[config.mk]
export PLATFORM = asap7
export DESIGN_NAME = video_fb_reader
export DESIGN_NICKNAME = d
export VERILOG_FILES = /design/src/rtl/video_fb_reader.sv
export SDC_FILE = /design/constraint.sdc
export NUM_CORES = 1
export LEC_CHECK = 0
export BUFFER_PORTS_ARGS = -buffer_cell BUFx2_ASAP7_75t_R
export CAP_MARGIN = 20
export CELL_PAD_IN_SITES_DETAIL_PLACEMENT = 2
export CELL_PAD_IN_SITES_GLOBAL_PLACEMENT = 2
export CORE_UTILIZATION = 40
export CORNER = TC
export DETAILED_ROUTE_END_ITERATION = 8
export PLACE_DENSITY = 0.88
export SYNTH_ARGS = -nofsm -noshare
export SYNTH_HDL_FRONTEND = slang
export SYNTH_SLANG_ARGS = --single-unit
[constraint.sdc]
# times in ps, capacitances in fF
create_clock -name in_clk -period 360 [get_ports in_clk]
set_input_delay 54 -clock in_clk [delete_from_list [all_inputs] [get_ports in_clk]]
set_output_delay 54 -clock in_clk [all_outputs]
set_load 0.5 [all_outputs]
[src/rtl/video_fb_reader.sv]
// Raster framebuffer reader: issues RAM reads ahead, tags pixels with frame/line start, show-ahead FIFO out.
// Read issued the cycle after enable; pixel valid RAM_LATENCY cycles later; reads stop once FIFO + in-flight fill it.
module video_fb_reader #(
  parameter int PIXEL_BITS    = 16,
  parameter int SCREEN_WIDTH  = 128,
  parameter int SCREEN_HEIGHT = 160,
  parameter int ADDR_BITS     = 15,
  parameter int RAM_LATENCY   = 1,
  parameter int FIFO_DEPTH    = 4
) (
  input  logic                  in_clk,
  input  logic                  in_rst,
  input  logic                  in_enable,
  input  logic                  in_restart,
  output logic [ADDR_BITS-1:0]  out_mem_addr,
  output logic                  out_mem_rd,
  input  logic [PIXEL_BITS-1:0] in_mem_data,
  output logic [PIXEL_BITS-1:0] out_pixel,
  output logic                  out_pixel_valid,
  input  logic                  in_pixel_ready,
  output logic                  out_frame_start,
  output logic                  out_line_start
);

  localparam int XW = (SCREEN_WIDTH > 1) ? $clog2(SCREEN_WIDTH) : 1;
  localparam int YW = (SCREEN_HEIGHT > 1) ? $clog2(SCREEN_HEIGHT) : 1;
  localparam int PW = $clog2(FIFO_DEPTH);
  localparam int CW = $clog2(FIFO_DEPTH + 1);
  localparam logic [XW-1:0]        X_LAST = XW'(SCREEN_WIDTH - 1);
  localparam logic [YW-1:0]        Y_LAST = YW'(SCREEN_HEIGHT - 1);
  localparam logic [ADDR_BITS-1:0] A_LAST = ADDR_BITS'(SCREEN_WIDTH * SCREEN_HEIGHT - 1);

  typedef struct packed {
    logic vld;
    logic fs;
    logic ls;
  } tag_t;

  typedef struct packed {
    logic [PIXEL_BITS-1:0] pix;
    logic                  fs;
    logic                  ls;
  } entry_t;

  logic                 rd_q, rd_d;
  logic [ADDR_BITS-1:0] addr_q, addr_d;
  logic [XW-1:0]        x_q, x_d;
  logic [YW-1:0]        y_q, y_d;
  tag_t                 dl_q [RAM_LATENCY];
  tag_t                 dl_d [RAM_LATENCY];
  logic [PW-1:0]        wr_ptr_q, wr_ptr_d;
  logic [PW-1:0]        rd_ptr_q, rd_ptr_d;
  logic [CW-1:0]        count_q, count_d;
  entry_t               mem_q [FIFO_DEPTH];
  entry_t               head;
  logic                 push, pop;
  int                   occ;

  always_comb begin
    pop  = (count_q != '0) && in_pixel_ready;
    push = dl_q[RAM_LATENCY-1].vld;

    // Every in-flight read already owns a FIFO slot; only issue when one more is free after this edge.
    occ = int'(count_q) - (pop ? 1 : 0);
    for (int i = 0; i < RAM_LATENCY; i++) occ = occ + (dl_q[i].vld ? 1 : 0);
    rd_d = in_enable && !in_restart && (occ < FIFO_DEPTH);

    addr_d = addr_q;
    x_d    = x_q;
    y_d    = y_q;
    if (in_restart) begin
      addr_d = '0;
      x_d    = '0;
      y_d    = '0;
    end else if (rd_q) begin
      addr_d = (addr_q == A_LAST) ? '0 : addr_q + ADDR_BITS'(1);
      if (x_q == X_LAST) begin
        x_d = '0;
        y_d = (y_q == Y_LAST) ? '0 : y_q + YW'(1);
      end else begin
        x_d = x_q + XW'(1);
      end
    end

    // Stage 0 is loaded alongside rd_q, so it describes the read at addr_d.
    dl_d[0] = '{vld: rd_d, fs: (x_d == '0) && (y_d == '0), ls: (x_d == '0)};
    for (int i = 1; i < RAM_LATENCY; i++) dl_d[i] = in_restart ? '0 : dl_q[i-1];

    if (in_restart) begin
      wr_ptr_d = '0;
      rd_ptr_d = '0;
      count_d  = '0;
    end else begin
      wr_ptr_d = wr_ptr_q + PW'(push);
      rd_ptr_d = rd_ptr_q + PW'(pop);
      count_d  = count_q + CW'(push) - CW'(pop);
    end
  end

  always_ff @(posedge in_clk or negedge in_rst) begin
    if (!in_rst) begin
      rd_q     <= 1'b0;
      addr_q   <= '0;
      x_q      <= '0;
      y_q      <= '0;
      wr_ptr_q <= '0;
      rd_ptr_q <= '0;
      count_q  <= '0;
      for (int i = 0; i < RAM_LATENCY; i++) dl_q[i] <= '0;
    end else begin
      rd_q     <= rd_d;
      addr_q   <= addr_d;
      x_q      <= x_d;
      y_q      <= y_d;
      wr_ptr_q <= wr_ptr_d;
      rd_ptr_q <= rd_ptr_d;
      count_q  <= count_d;
      dl_q     <= dl_d;
    end
  end

  always_ff @(posedge in_clk) begin
    if (push && !in_restart) begin
      mem_q[wr_ptr_q] <= '{pix: in_mem_data, fs: dl_q[RAM_LATENCY-1].fs, ls: dl_q[RAM_LATENCY-1].ls};
    end
  end

  // Outputs are gated by the FIFO count so reset clears them without clearing storage.
  assign head            = mem_q[rd_ptr_q];
  assign out_pixel_valid = (count_q != '0);
  assign out_pixel       = out_pixel_valid ? head.pix : '0;
  assign out_frame_start = out_pixel_valid && head.fs;
  assign out_line_start  = out_pixel_valid && head.ls;
  assign out_mem_rd      = rd_q;
  assign out_mem_addr    = addr_q;

endmodule

* Yosys cells after proc, flatten, opt, wreduce, memory -nomap -nowiden
Memories as Yosys holds them, arrays and structs flattened.
Index checks and enable logic that the tools add are counted.
** Cells by class
- $add $sub $neg :: 9
- $lt $le $gt $ge :: 1
- Equality and inequality tests :: 3
- Mux-type cells :: 18
- Reductions and logical operators :: 12
** Operators with widths (number)
- two-way mux 15 bit :: 3
- two-way mux 8 bit :: 4
- two-way mux 7 bit :: 3
- two-way mux 16 bit :: 1
- adder 15 x 1 -> 15 bit (second input constant) :: 1
- == test 15 bit (second input constant) :: 1
- adder 8 x 1 -> 8 bit (second input constant) :: 1
- == test 8 bit (second input constant) :: 1
- zero test 8 bit :: 1
- adder 7 x 1 -> 7 bit (second input constant) :: 1
- == test 7 bit (second input constant) :: 1
- logical AND 1 bit :: 7
- zero test 7 bit :: 1
- adder 4 x 2 -> 5 bit :: 1
- < comparator 5 x 4 -> 1 bit (second input constant) :: 1
- adder 2 x 1 -> 2 bit :: 2
- two-way mux 1 bit :: 4
- two-way mux 2 bit :: 2
- subtractor 3 x 1 -> 4 bit :: 1
- adder 3 x 1 -> 3 bit :: 1
- two-way mux 3 bit :: 1
- nonzero test 3 bit :: 1
- subtractor 3 x 1 -> 3 bit :: 1
- nonzero test 2 bit :: 1
- zero test 1 bit :: 1
** Word-level totals
- Bits in registers :: 40
- Bits in writable memories :: 72
- Input port bits :: 21
- Output and inout port bits :: 35
- Word-level logic and storage cells :: 53
- Memories kept :: 1
** Memory list
- mem_q :: depth 4, width 18, rd ports 1, clocked after Yosys merged registers in 0, wr ports 1, RTL line 54 : entry_t mem_q [FIFO_DEPTH];

* Logic depth before layout (Yosys ltp)
Gate-level depths: netlist (run 1).
- Depth after elaboration :: 7
- Gate-level depth with buffers :: 7
- Gate-level depth less buffers :: 5

* Worst setup path before layout (run 1)
Ideal clock, no wire load.
- Kind :: register -> register
- Start :: reg, netlist name push
- End :: reg y_q[7]
- Setup time :: 18.3 ps
- Arrival :: 279.3 ps
- Data required time :: 341.7 ps
- Path slack :: 62.4 ps
- Cell stages (with the launch flop) :: 7
- Buffers on the path :: 1
- Clock period less this slack :: 297.6 ps
- Cell sequence :: DFFASRHQNx1 BUFx6f OR4x2 OR4x1 OR5x1 AO31x2 INVx2
** RTL lines
- to (signal assigned) :: RTL line 114 : y_q <= y_d;
- to (decl) :: RTL line 48 : logic [YW-1:0] y_q, y_d;

* Worst setup path in the final report (run 1)
- Start :: reg rd_ptr_q[1]
- End :: out out_pixel[0]
** Between the ends
- Cells in the longest elaborated chain, start to end :: 2
** RTL lines
- from (decl) :: RTL line 52 : logic [PW-1:0] rd_ptr_q, rd_ptr_d;
- from (signal assigned) :: RTL line 116 : rd_ptr_q <= rd_ptr_d;
- memory read (4 x 18 bit)
- two-way mux 16 bit :: RTL line 131 : assign out_pixel = out_pixel_valid ? head.pix : '0;
- to (decl) :: RTL line 18 : output logic [PIXEL_BITS-1:0] out_pixel,
Every way passes these cells.

==> flow_metrics.env, run 1 <==
export IMPL_status="finished clean"
export IMPL_worstPathRequired_ps=306
export IMPL_hold_path_class="in -> reg"
export IMPL_p_leak_nw=68.4
export IMPL_finalCritPeriodShare_pct=97.1
export IMPL_root_buffer="BUFx4"
export IMPL_swShare_pct=31.6
export IMPL_htreeDepth=3
export IMPL_synth_top_area_share_pct=26.6
export IMPL_fmax_mhz=2860
export IMPL_setup_viol=0
export IMPL_cts_tree="built"
export IMPL_power_frac_seq_pct=44.9
export IMPL_fin_skew_ps=6.46
export IMPL_place_congestion=0.517
export IMPL_avgSynthCellArea_um2=0.134
export IMPL_netlist_instances=591
export IMPL_io_buffers=55
export IMPL_critPathLaunchType="flip-flop"
export IMPL_maxCapViolCount=0
export IMPL_comb_power_share_pct=35.5
export IMPL_register_area_um2=36.2
export IMPL_viasPerCell=6.76
export IMPL_critPathKind="reg -> out"
export IMPL_multi_input_area_um2=37.1
export IMPL_clockBufferDepth=2
export IMPL_p_int_mw=0.696
export IMPL_async_flop_share_pct=35.7
export IMPL_max_slew_margin_pct=44.1
export IMPL_grt_pass1_wl_mm=2.62
export IMPL_core_area_um2=193
export IMPL_reg2reg_depth=5
export IMPL_cts_inserted_buffers=9
export IMPL_grt_start_max_net_pins=45
export IMPL_synthTopCellsByArea="DFFHQNx1 (27%), DFFASRHQNx1 (19%), NAND2x1 (8.5%), OA21x2 (6.2%), NOR2x1 (6.1%)"
export IMPL_fillers=1220
export IMPL_vias=5273
export IMPL_ios=56
export IMPL_dpl_hpwl_mm=1.11
export IMPL_yosysWarnings=1
export IMPL_cts_sinks=112
export IMPL_dpl_cell_area_um2=85.7
export IMPL_critical_path_max_fanout=44
export IMPL_rsz0062_at_grt="yes"
export IMPL_die_x_um=16.0
export IMPL_vdd_drop_max_v=0.00327
export IMPL_insertion_delay_ps=70
export IMPL_ys_flop_type="DFFHQNx1"
export IMPL_clkTransAtPathRegs_ps=34
export IMPL_wl_per_cell_um=2.07
export IMPL_initial_core_util_pct=41.0
export IMPL_grt_pass1_vias=5412
export IMPL_antenna_left=0
export IMPL_ys_types=31
export IMPL_finalWirelength_mm=1.61
export IMPL_gr_total_overflow=0
export IMPL_synth_most_common_cell="NAND2x1"
export IMPL_synth_area_um2=78.9
export IMPL_diodes=0
export IMPL_clkPwrFrac_pct=19.6
export IMPL_drive_gt1_share_pct=30.7
export IMPL_tightest_slew_ps=179
export IMPL_dp_slack_ps=33.7
export IMPL_cp_end_kind="primary output"
export IMPL_ys_seq_area_share_pct=45.8
export IMPL_nNetsFinal=694
export IMPL_synth_seq_cells=112
export IMPL_syn2layout_area_growth_pct=11.4
export IMPL_dr_pass1_iters=4
export IMPL_drt_initial_drc_count=92
export IMPL_fin_area_um2=87.9
export IMPL_hold_depth=2
export IMPL_num_rows=51
export IMPL_slew_violations=0
export IMPL_grt_use_total_pct=7.73
export IMPL_die_h_um=16.0
export IMPL_rrSetupSlack_ps=26
export IMPL_hold_viol_final=0
export IMPL_fin_crit_ps=350
export IMPL_powerDensity_mw_per_mm2=11600
export IMPL_crit_arrival_ps=296
export IMPL_p_sw_mw=0.322
export IMPL_setup_ws_ps=10.5
export IMPL_synth_top_area_cell="DFFHQNx1"
export IMPL_route_detailed_drc=0
export IMPL_die_area_um2=257
export IMPL_synth_common_cells="NAND2x1 (77), DFFHQNx1 (72), INVx1 (59)"
[layer usage]
layer	vias up	global-route usage (%)	routed length, um
M1	2091	-	-
M2	3007	16.3	644
M3	140	17.0	854
M4	35	2.00	77
M5	0	2.01	38
M6	0	0	0
M7	-	0	0
[state kept, by name, summed over array words and instances, names as in the netlist]
signal	count
out_mem_addr	15
count_q	3
push	1
wr_ptr_q	2
dl_q	2
mem_q	72
rd_ptr_q	2
y_q	8
x_q	7
[power groups by stage]
stage | Combinational, mW | Sequential (mW) | Clock [mW]
6_report | 0.361 | 0.457 | 0.199
5_1_grt | 0.382 | 0.461 | 0.213
4_1_cts | 0.360 | 0.459 | 0.203
3_5_place_dp | 0.358 | 0.471 | 0
3_3_place_gp | 0.352 | 0.468 | 0
2_1_floorplan | 0.287 | 0.462 | 0
[cell type report]
type,instances,share of cell area [%]
multi-input combinational,378,42.2
clock inverter,4,0.382
tap,102,3.38
sequential,112,41.1
inverter,61,3.09
clock buffer,12,1.59
timing repair buffer,71,6.21
tie,40,1.99
[cells in the final DEF, fill, tap and decap left out]
cell type,synthesis,routed
TIEHIx1,1,40
OR3x1,17,17
BUFx3,0,11
NAND3x1,2,2
BUFx10,0,2
AND3x1,24,24
INVx6,0,1
INVx2,2,3
AND5x1,1,1
AO21x1,53,53
AOI211x1,1,1
OA211x2,39,39
BUFx6f,1,1
NAND2x1,77,77
NOR2x1,55,55
AND4x2,1,1
XOR2x2,6,6
BUFx5,0,1
AND4x1,2,2
AO31x2,1,1
OR4x1,9,9
OR5x1,6,6
XNOR2x2,7,7
OR2x2,2,2
AND2x2,12,12
DFFASRHQNx1,40,40
AO32x1,2,2
OA21x2,48,48
AOI21x1,2,2
INVx3,0,3
BUFx2,38,59
OAI21x1,9,9
OR4x2,1,1
DFFHQNx1,72,72
INVx1,59,58
OA22x2,1,1
BUFx4,0,9
[critical path: stages, from the launching register on]
cell and delay [ps]:
DFFASRHQNx1 65, BUFx5 52, NAND2x1 17, OA211x2 39
OA21x2 24, BUFx2 18
[timing repair]
action | CTS | global route
endpoints found under the setup margin | 18 | 18
setup buffers | 0 | 2
endpoints found under the hold margin | 1 | 2
hold buffers | 1 | 2
resized for setup | 3 | 1
[stage by stage]
step	utilization [%]	hold WS [ps]	setup TNS (ps)	power, mW	std cells
after floorplan	-	32.8	0	0.749	630
after global placement	44.5	65.4	0	0.820	759
after detailed placement	44.5	66.0	0	0.829	759
after CTS	45.5	2.92	0	1.02	776
after global routing	45.6	0.496	-4.36	1.06	780
final	45.6	5.33	0	1.02	780
[kinds of logic after synthesis]
group,share of synthesized area (%)
buf+inv,7.11
other cells,0.0554
compound gates,20.5
flops,45.8
xor+xnor,2.64
simple gates,23.9
[path summary, 6_finish.rpt]
path	startpoint	endpoint
max	rd_ptr_q[1]$_DFF_PN0_	out_pixel[0]
min	in_mem_data[7]	mem_q[1][9]$_DFFE_PP_
max reg2reg	push$_DFF_PN0_	y_q[7]$_DFF_PN0_
min reg2reg	mem_q[3][0]$_DFFE_PP_	mem_q[3][0]$_DFFE_PP_
max in group asynchronous	in_rst	y_q[7]$_DFF_PN0_
min in group asynchronous	in_rst	out_mem_addr[5]$_DFFE_PN0P_
Power figures use the tool's default switching activity.
==> inputs of run 2 (changes only) <==
--- a/config.mk
+++ b/config.mk
@@ -9,10 +9,10 @@
 export CAP_MARGIN = 20
 export CELL_PAD_IN_SITES_DETAIL_PLACEMENT = 2
 export CELL_PAD_IN_SITES_GLOBAL_PLACEMENT = 2
-export CORE_UTILIZATION = 40
+export CORE_UTILIZATION = 43
 export CORNER = TC
 export DETAILED_ROUTE_END_ITERATION = 8
-export PLACE_DENSITY = 0.88
+export PLACE_DENSITY = 0.93
 export SYNTH_ARGS = -nofsm -noshare
 export SYNTH_HDL_FRONTEND = slang
 export SYNTH_SLANG_ARGS = --single-unit
==> constraint.sdc (replaced) <==
# times in ps, capacitances in fF
create_clock -name in_clk -period 450 [get_ports in_clk]
set_input_delay 67.5 -clock in_clk [delete_from_list [all_inputs] [get_ports in_clk]]
set_output_delay 67.5 -clock in_clk [all_outputs]
set_load 0.5 [all_outputs]
==> run 2 against run 1 <==
Die area is 6.1% lower. First-iteration DRC count grew 60%. Non-clock buffer count decreased by 8. Register-to-register slack better by 80 ps. Worst hold slack gained 4.0 ps. Cell count fell by 1.5%. Clock skew shrank 0.78 ps. Critical path depth unchanged. Global-route usage rose by 0.55 points. Largest power group unchanged. Critical path type unchanged. Combinational power fell by 21%. Total power decreased by 20%.
==> flow_metrics.env, run 2 (synthesized netlist as in run 1, its figures left out) <==
export IMPL_finalSetupTns_ps=0
export IMPL_dp_slack_ps=109
export IMPL_max_slew_margin_pct=40.3
export IMPL_utilization_pct=48.8
export IMPL_hold_depth=2
export IMPL_wl_per_cell_um=2.08
export IMPL_initial_core_util_pct=44.2
export IMPL_grt_pass1_wl_mm=2.61
export IMPL_min_from="in_enable"
export IMPL_hold_viol_final=0
export IMPL_setup_ws_ps=49.5
export IMPL_cts_sinks=112
export IMPL_vias=5303
export IMPL_io_buffers=55
export IMPL_powerDensity_mw_per_mm2=9340
export IMPL_diodes=0
export IMPL_viasPerCell=6.90
export IMPL_clkTransAtPathRegs_ps=33
export IMPL_drive_gt1_share_pct=29.7
export IMPL_wl_m4_um=83
export IMPL_die_area_um2=242
export IMPL_cts_resized=0
export IMPL_antenna_left=0
export IMPL_grt_pass1_vias=5409
export IMPL_largest_register="mem_q"
export IMPL_cp_end_kind="primary output"
export IMPL_ios=56
export IMPL_tightest_slew_ps=191
export IMPL_dpl_cell_area_um2=85.3
export IMPL_critPathLaunchType="flip-flop"
export IMPL_fin_area_um2=87.1
export IMPL_fin_skew_ps=5.68
export IMPL_rrSetupSlack_ps=106
export IMPL_fmax_mhz=2500
export IMPL_setup_viol=0
export IMPL_slew_violations=0
export IMPL_crit_arrival_ps=333
export IMPL_wl_m3_um=848
export IMPL_gr_total_overflow=0
export IMPL_p_leak_nw=67.6
export IMPL_num_rows=49
export IMPL_core_area_um2=179
export IMPL_drt_initial_drc_count=147
export IMPL_critical_path_max_fanout=54
export IMPL_layout_commonest_cell="NAND2x1"
export IMPL_syn2layout_area_growth_pct=10.4
export IMPL_place_congestion=0.532
export IMPL_wl_m2_um=627
export IMPL_nNetsFinal=686
export IMPL_grt_use_total_pct=8.28
export IMPL_dr_pass1_iters=3
export IMPL_maxCapViolCount=0
export IMPL_largest_reg_flops=72
export IMPL_fin_crit_ps=401
export IMPL_status="finished clean"
export IMPL_die_h_um=15.5
export IMPL_cts_inserted_buffers=9
export IMPL_grt_start_max_net_pins=55
export IMPL_holdPathEnd="push$_DFF_PN0_"
export IMPL_cts_hold_buf=0
export IMPL_hold_path_class="in -> reg"
export IMPL_worstPathRequired_ps=383
export IMPL_layout_common_cells="NAND2x1 (77), DFFHQNx1 (72), INVx1 (59), NOR2x1 (55), BUFx2 (55)"
export IMPL_insertion_delay_ps=69
export IMPL_vdd_drop_max_v=0.00272
export IMPL_die_x_um=15.5
export IMPL_root_buffer="BUFx4"
export IMPL_critPathKind="reg -> out"
export IMPL_finalCritPeriodShare_pct=89.0
export IMPL_htreeDepth=3
export IMPL_rsz0062_at_grt="no"
export IMPL_clockBufferDepth=2
export IMPL_r2r_start="push$_DFF_PN0_"
export IMPL_route_detailed_drc=0
export IMPL_top_layer_used="M5"
export IMPL_cts_tree="built"
export IMPL_dpl_hpwl_mm=1.10
export IMPL_postCtsSetupBuffers=0
export IMPL_reg2reg_depth=6
export IMPL_r2r_end="mem_q[2][16]$_DFFE_PP_"
export IMPL_finalWirelength_mm=1.60
==> run 2: cell count changes in the layout (fill, tap and decap cells not counted) <==
cell | before | now
BUFx2 | 59 | 55
BUFx3 | 11 | 7
INVx5 | 0 | 2
BUFx5 | 1 | 0
INVx1 | 58 | 59
INVx2 | 3 | 2
INVx3 | 3 | 2
==> run 2: how the worst max path moves through the flow <==
stage | depth (start not counted) | start | endpoint | slack [ps]
final | 5 | rd_ptr_q[1]$_DFF_PN0_ | out_pixel[0] | 49
after global routing | 5 | rd_ptr_q[1]$_DFF_PN0_ | out_pixel[15] | 35
after CTS | 5 | rd_ptr_q[1]$_DFF_PN0_ | out_pixel[15] | 48
after detailed placement | 5 | count_q[0]$_DFF_PN0_ | count_q[1]$_DFF_PN0_ | 109
after global placement | 5 | push$_DFF_PN0_ | mem_q[2][14]$_DFFE_PP_ | 120
after floorplan | 6 | push$_DFF_PN0_ | y_q[7]$_DFF_PN0_ | 152
==> run 2: routing by layer <==
metal,track usage (%),up-vias
M1,-,2075
M2,17.5,3026
M3,18.2,167
M4,1.84,35
M5,2.49,0
M6,0,0
M7,0,-
==> run 2: where the power goes <==
part	total (mW)	switching, mW	internal, mW	leakage (nW)
logic	0.284	0.118	0.166	43.2
registers	0.366	0.0416	0.325	22.1
clock network	0.163	0.102	0.0613	2.25
==> run 2: worst max-delay path, stage by stage (launching register included) <==
cell         delay [ps]
DFFASRHQNx1          65
BUFx3                75
NAND2x1              20
OA211x2              42
OA21x2               25
BUFx2                19
==> run 2: stage by stage <==
| stage | hold WS [ps] | power [mW] | instances |
|---|---|---|---|
| floorplan | 46.3 | 0.599 | 630 |
| global placement | 65.5 | 0.654 | 752 |
| detailed placement | 65.9 | 0.663 | 752 |
| CTS | 6.98 | 0.820 | 768 |
| global route | 5.72 | 0.845 | 768 |
| finish | 9.33 | 0.814 | 768 |
==> run 2: cell type report <==
class | count | area, um^2
inverters | 61 | 2.70
fillers | 1164 | 91.5
tie cells | 40 | 1.75
clock inverters | 5 | 0.467
flip-flops and latches | 112 | 36.2
repair buffers | 63 | 4.77
clock buffers | 11 | 1.33
well taps | 98 | 2.86
multi-input cells | 378 | 37.1
==> inputs of run 3 (changes only) <==
==> config.mk (replaced) <==
export PLATFORM = asap7
export DESIGN_NAME = video_fb_reader
export DESIGN_NICKNAME = d
export VERILOG_FILES = /design/src/rtl/video_fb_reader.sv
export SDC_FILE = /design/constraint.sdc
export NUM_CORES = 1
export LEC_CHECK = 0
export CAP_MARGIN = 20
export CELL_PAD_IN_SITES_DETAIL_PLACEMENT = 2
export CELL_PAD_IN_SITES_GLOBAL_PLACEMENT = 2
export CORE_UTILIZATION = 45
export CORNER = TC
export DETAILED_ROUTE_END_ITERATION = 8
export DONT_BUFFER_PORTS = 1
export PLACE_DENSITY = 0.92
export SYNTH_ARGS = -nofsm -noshare
export SYNTH_HDL_FRONTEND = slang
export SYNTH_SLANG_ARGS = --single-unit
==> run 3 against run 2 <==
Core utilization is 1.1 points higher. Final area is 2.1% lower. Critical path depth decreased by 1. Global-route usage increased by 0.47 points. Combinational power down 9.2%. Critical path type unchanged.
==> flow_metrics.env, run 3 (synthesized netlist as in run 1, its figures left out) <==
export IMPL_dr_pass1_iters=3
export IMPL_status="finished clean"
export IMPL_rrSetupSlack_ps=107
export IMPL_cts_inserted_buffers=9
export IMPL_crit_cells=4
export IMPL_r2r_start="push$_DFF_PN0_"
export IMPL_hold_path_class="in -> reg"
export IMPL_setup_viol=0
export IMPL_io_buffers=0
export IMPL_grt_use_total_pct=8.75
export IMPL_layout_common_cells="NAND2x1 (77), DFFHQNx1 (72), INVx1 (59), NOR2x1 (55), AO21x1 (53)"
export IMPL_ios=56
export IMPL_setup_ws_ps=59.9
export IMPL_clockBufferDepth=2
export IMPL_maxCapViolCount=0
export IMPL_cp_end_kind="primary output"
export IMPL_slowest_stage="BUFx3"
export IMPL_crit_family="compound AO/OA/AOI/OAI gates"
export IMPL_nNetsFinal=654
export IMPL_powerDensity_mw_per_mm2=9640
export IMPL_core_area_um2=171
export IMPL_cts_tree="built"
export IMPL_largest_register="mem_q"
export IMPL_p_total_mw=0.822
export IMPL_tightest_slew_ps=185
export IMPL_root_buffer="BUFx4"
export IMPL_drive_gt1_share_pct=26.2
export IMPL_register_area_um2=36.2
export IMPL_die_x_um=15.2
export IMPL_die_area_um2=232
export IMPL_drt_initial_drc_count=182
export IMPL_critPathMaxStageDelay_ps=67
export IMPL_fillers=1109
export IMPL_dpl_hpwl_mm=1.06
export IMPL_diodes=0
export IMPL_dp_cells=696
export IMPL_reg2reg_depth=6
export IMPL_finalWirelength_mm=1.62
export IMPL_max_slew_margin_pct=42.1
export IMPL_htreeDepth=3
export IMPL_vdd_drop_max_v=0.00260
export IMPL_grt_pass1_vias=5310
export IMPL_clkTransAtPathRegs_ps=31
export IMPL_cts_resized=0
export IMPL_die_h_um=15.2
export IMPL_num_rows=48
export IMPL_vias=5153
export IMPL_fin_skew_ps=4.31
export IMPL_largest_reg_flops=72
export IMPL_slew_violations=0
export IMPL_hold_viol_final=0
export IMPL_grt_pass1_wl_mm=2.61
export IMPL_fin_crit_ps=390
export IMPL_worstPathCellList="BUFx3 -> NAND2x1 -> OA211x2 -> OA21x2"
export IMPL_worstPathRequired_ps=383
export IMPL_layout_commonest_cell="NAND2x1"
export IMPL_multi_input_area_um2=37.1
export IMPL_min_from="in_restart"
export IMPL_route_detailed_drc=0
export IMPL_syn2layout_area_growth_pct=8.04
export IMPL_antenna_left=0
export IMPL_gr_total_overflow=0
export IMPL_wl_per_cell_um=2.20
export IMPL_initial_core_util_pct=46.2
export IMPL_path_buf_inv=1
export IMPL_viasPerCell=7.02
export IMPL_setup_worst_path_start="rd_ptr_q[1]$_DFF_PN0_"
export IMPL_dp_slack_ps=116
export IMPL_finalCritPeriodShare_pct=86.7
export IMPL_fmax_mhz=2560
export IMPL_instances_no_fill=734
export IMPL_p_leak_nw=64.6
export IMPL_finalSetupTns_ps=0
export IMPL_insertion_delay_ps=68
export IMPL_hold_depth=2
export IMPL_rsz0062_at_grt="no"
export IMPL_crit_arrival_ps=323
export IMPL_critPathKind="reg -> out"
export IMPL_critPathLaunchType="flip-flop"
export IMPL_cts_sinks=112
export IMPL_postCtsSetupBuffers=0
export IMPL_place_congestion=0.526
export IMPL_critical_path_max_fanout=52
export IMPL_grt_start_max_net_pins=53
==> run 3: stage by stage <==
step,utilization [%],hold WS (ps),area [um^2]
after floorplan,-,46.3,80.6
after detailed placement,47.6,47.4,81.3
after global placement,47.6,47.9,81.3
final,49.9,7.85,85.2
after CTS,49.8,0.158,85.0
after global routing,49.9,1.17,85.2
==> run 3: cell type report <==
cell class                 instances  share of cell area, %
clock buffer                      14                   2.57
timing repair buffer              31                   2.80
clock inverter                     2                  0.205
sequential                       112                   42.4
multi-input combinational        378                   43.5
tie                               40                   2.05
tap                               96                   3.28
inverter                          61                   3.16
==> run 3: what timing repair did <==
item	4_1_cts	5_1_grt
hold buffers	19	3
hold endpoints to repair	107	3
setup endpoints to repair	0	0
==> run 3: final timing paths <==
| check | to |
|---|---|
| min in group asynchronous | out_mem_addr[12]$_DFFE_PN0P_ |
| max in group asynchronous | count_q[1]$_DFF_PN0_ |
| worst min-delay path | y_q[7]$_DFF_PN0_ |
| worst min register to register | mem_q[3][3]$_DFFE_PP_ |
| worst max-delay path | out_line_start |
| worst max register to register | mem_q[0][2]$_DFFE_PP_ |
==> run 3: metal layers <==
metal  vias to the layer above  GRT usage [%]  wire length [um]
M1                        2011              -                 -
M2                        2929           17.9               607
M3                         173           19.7               871
M4                          40           1.98                92
M5                           0           2.72                44
M6                           0              0                 0
M7                           -              0                 0
==> run 3: report_power, final <==
| part | switching, mW | internal [mW] |
|---|---|---|
| combinational | 0.113 | 0.145 |
| clock | 0.0983 | 0.0990 |
| sequential | 0.0415 | 0.325 |
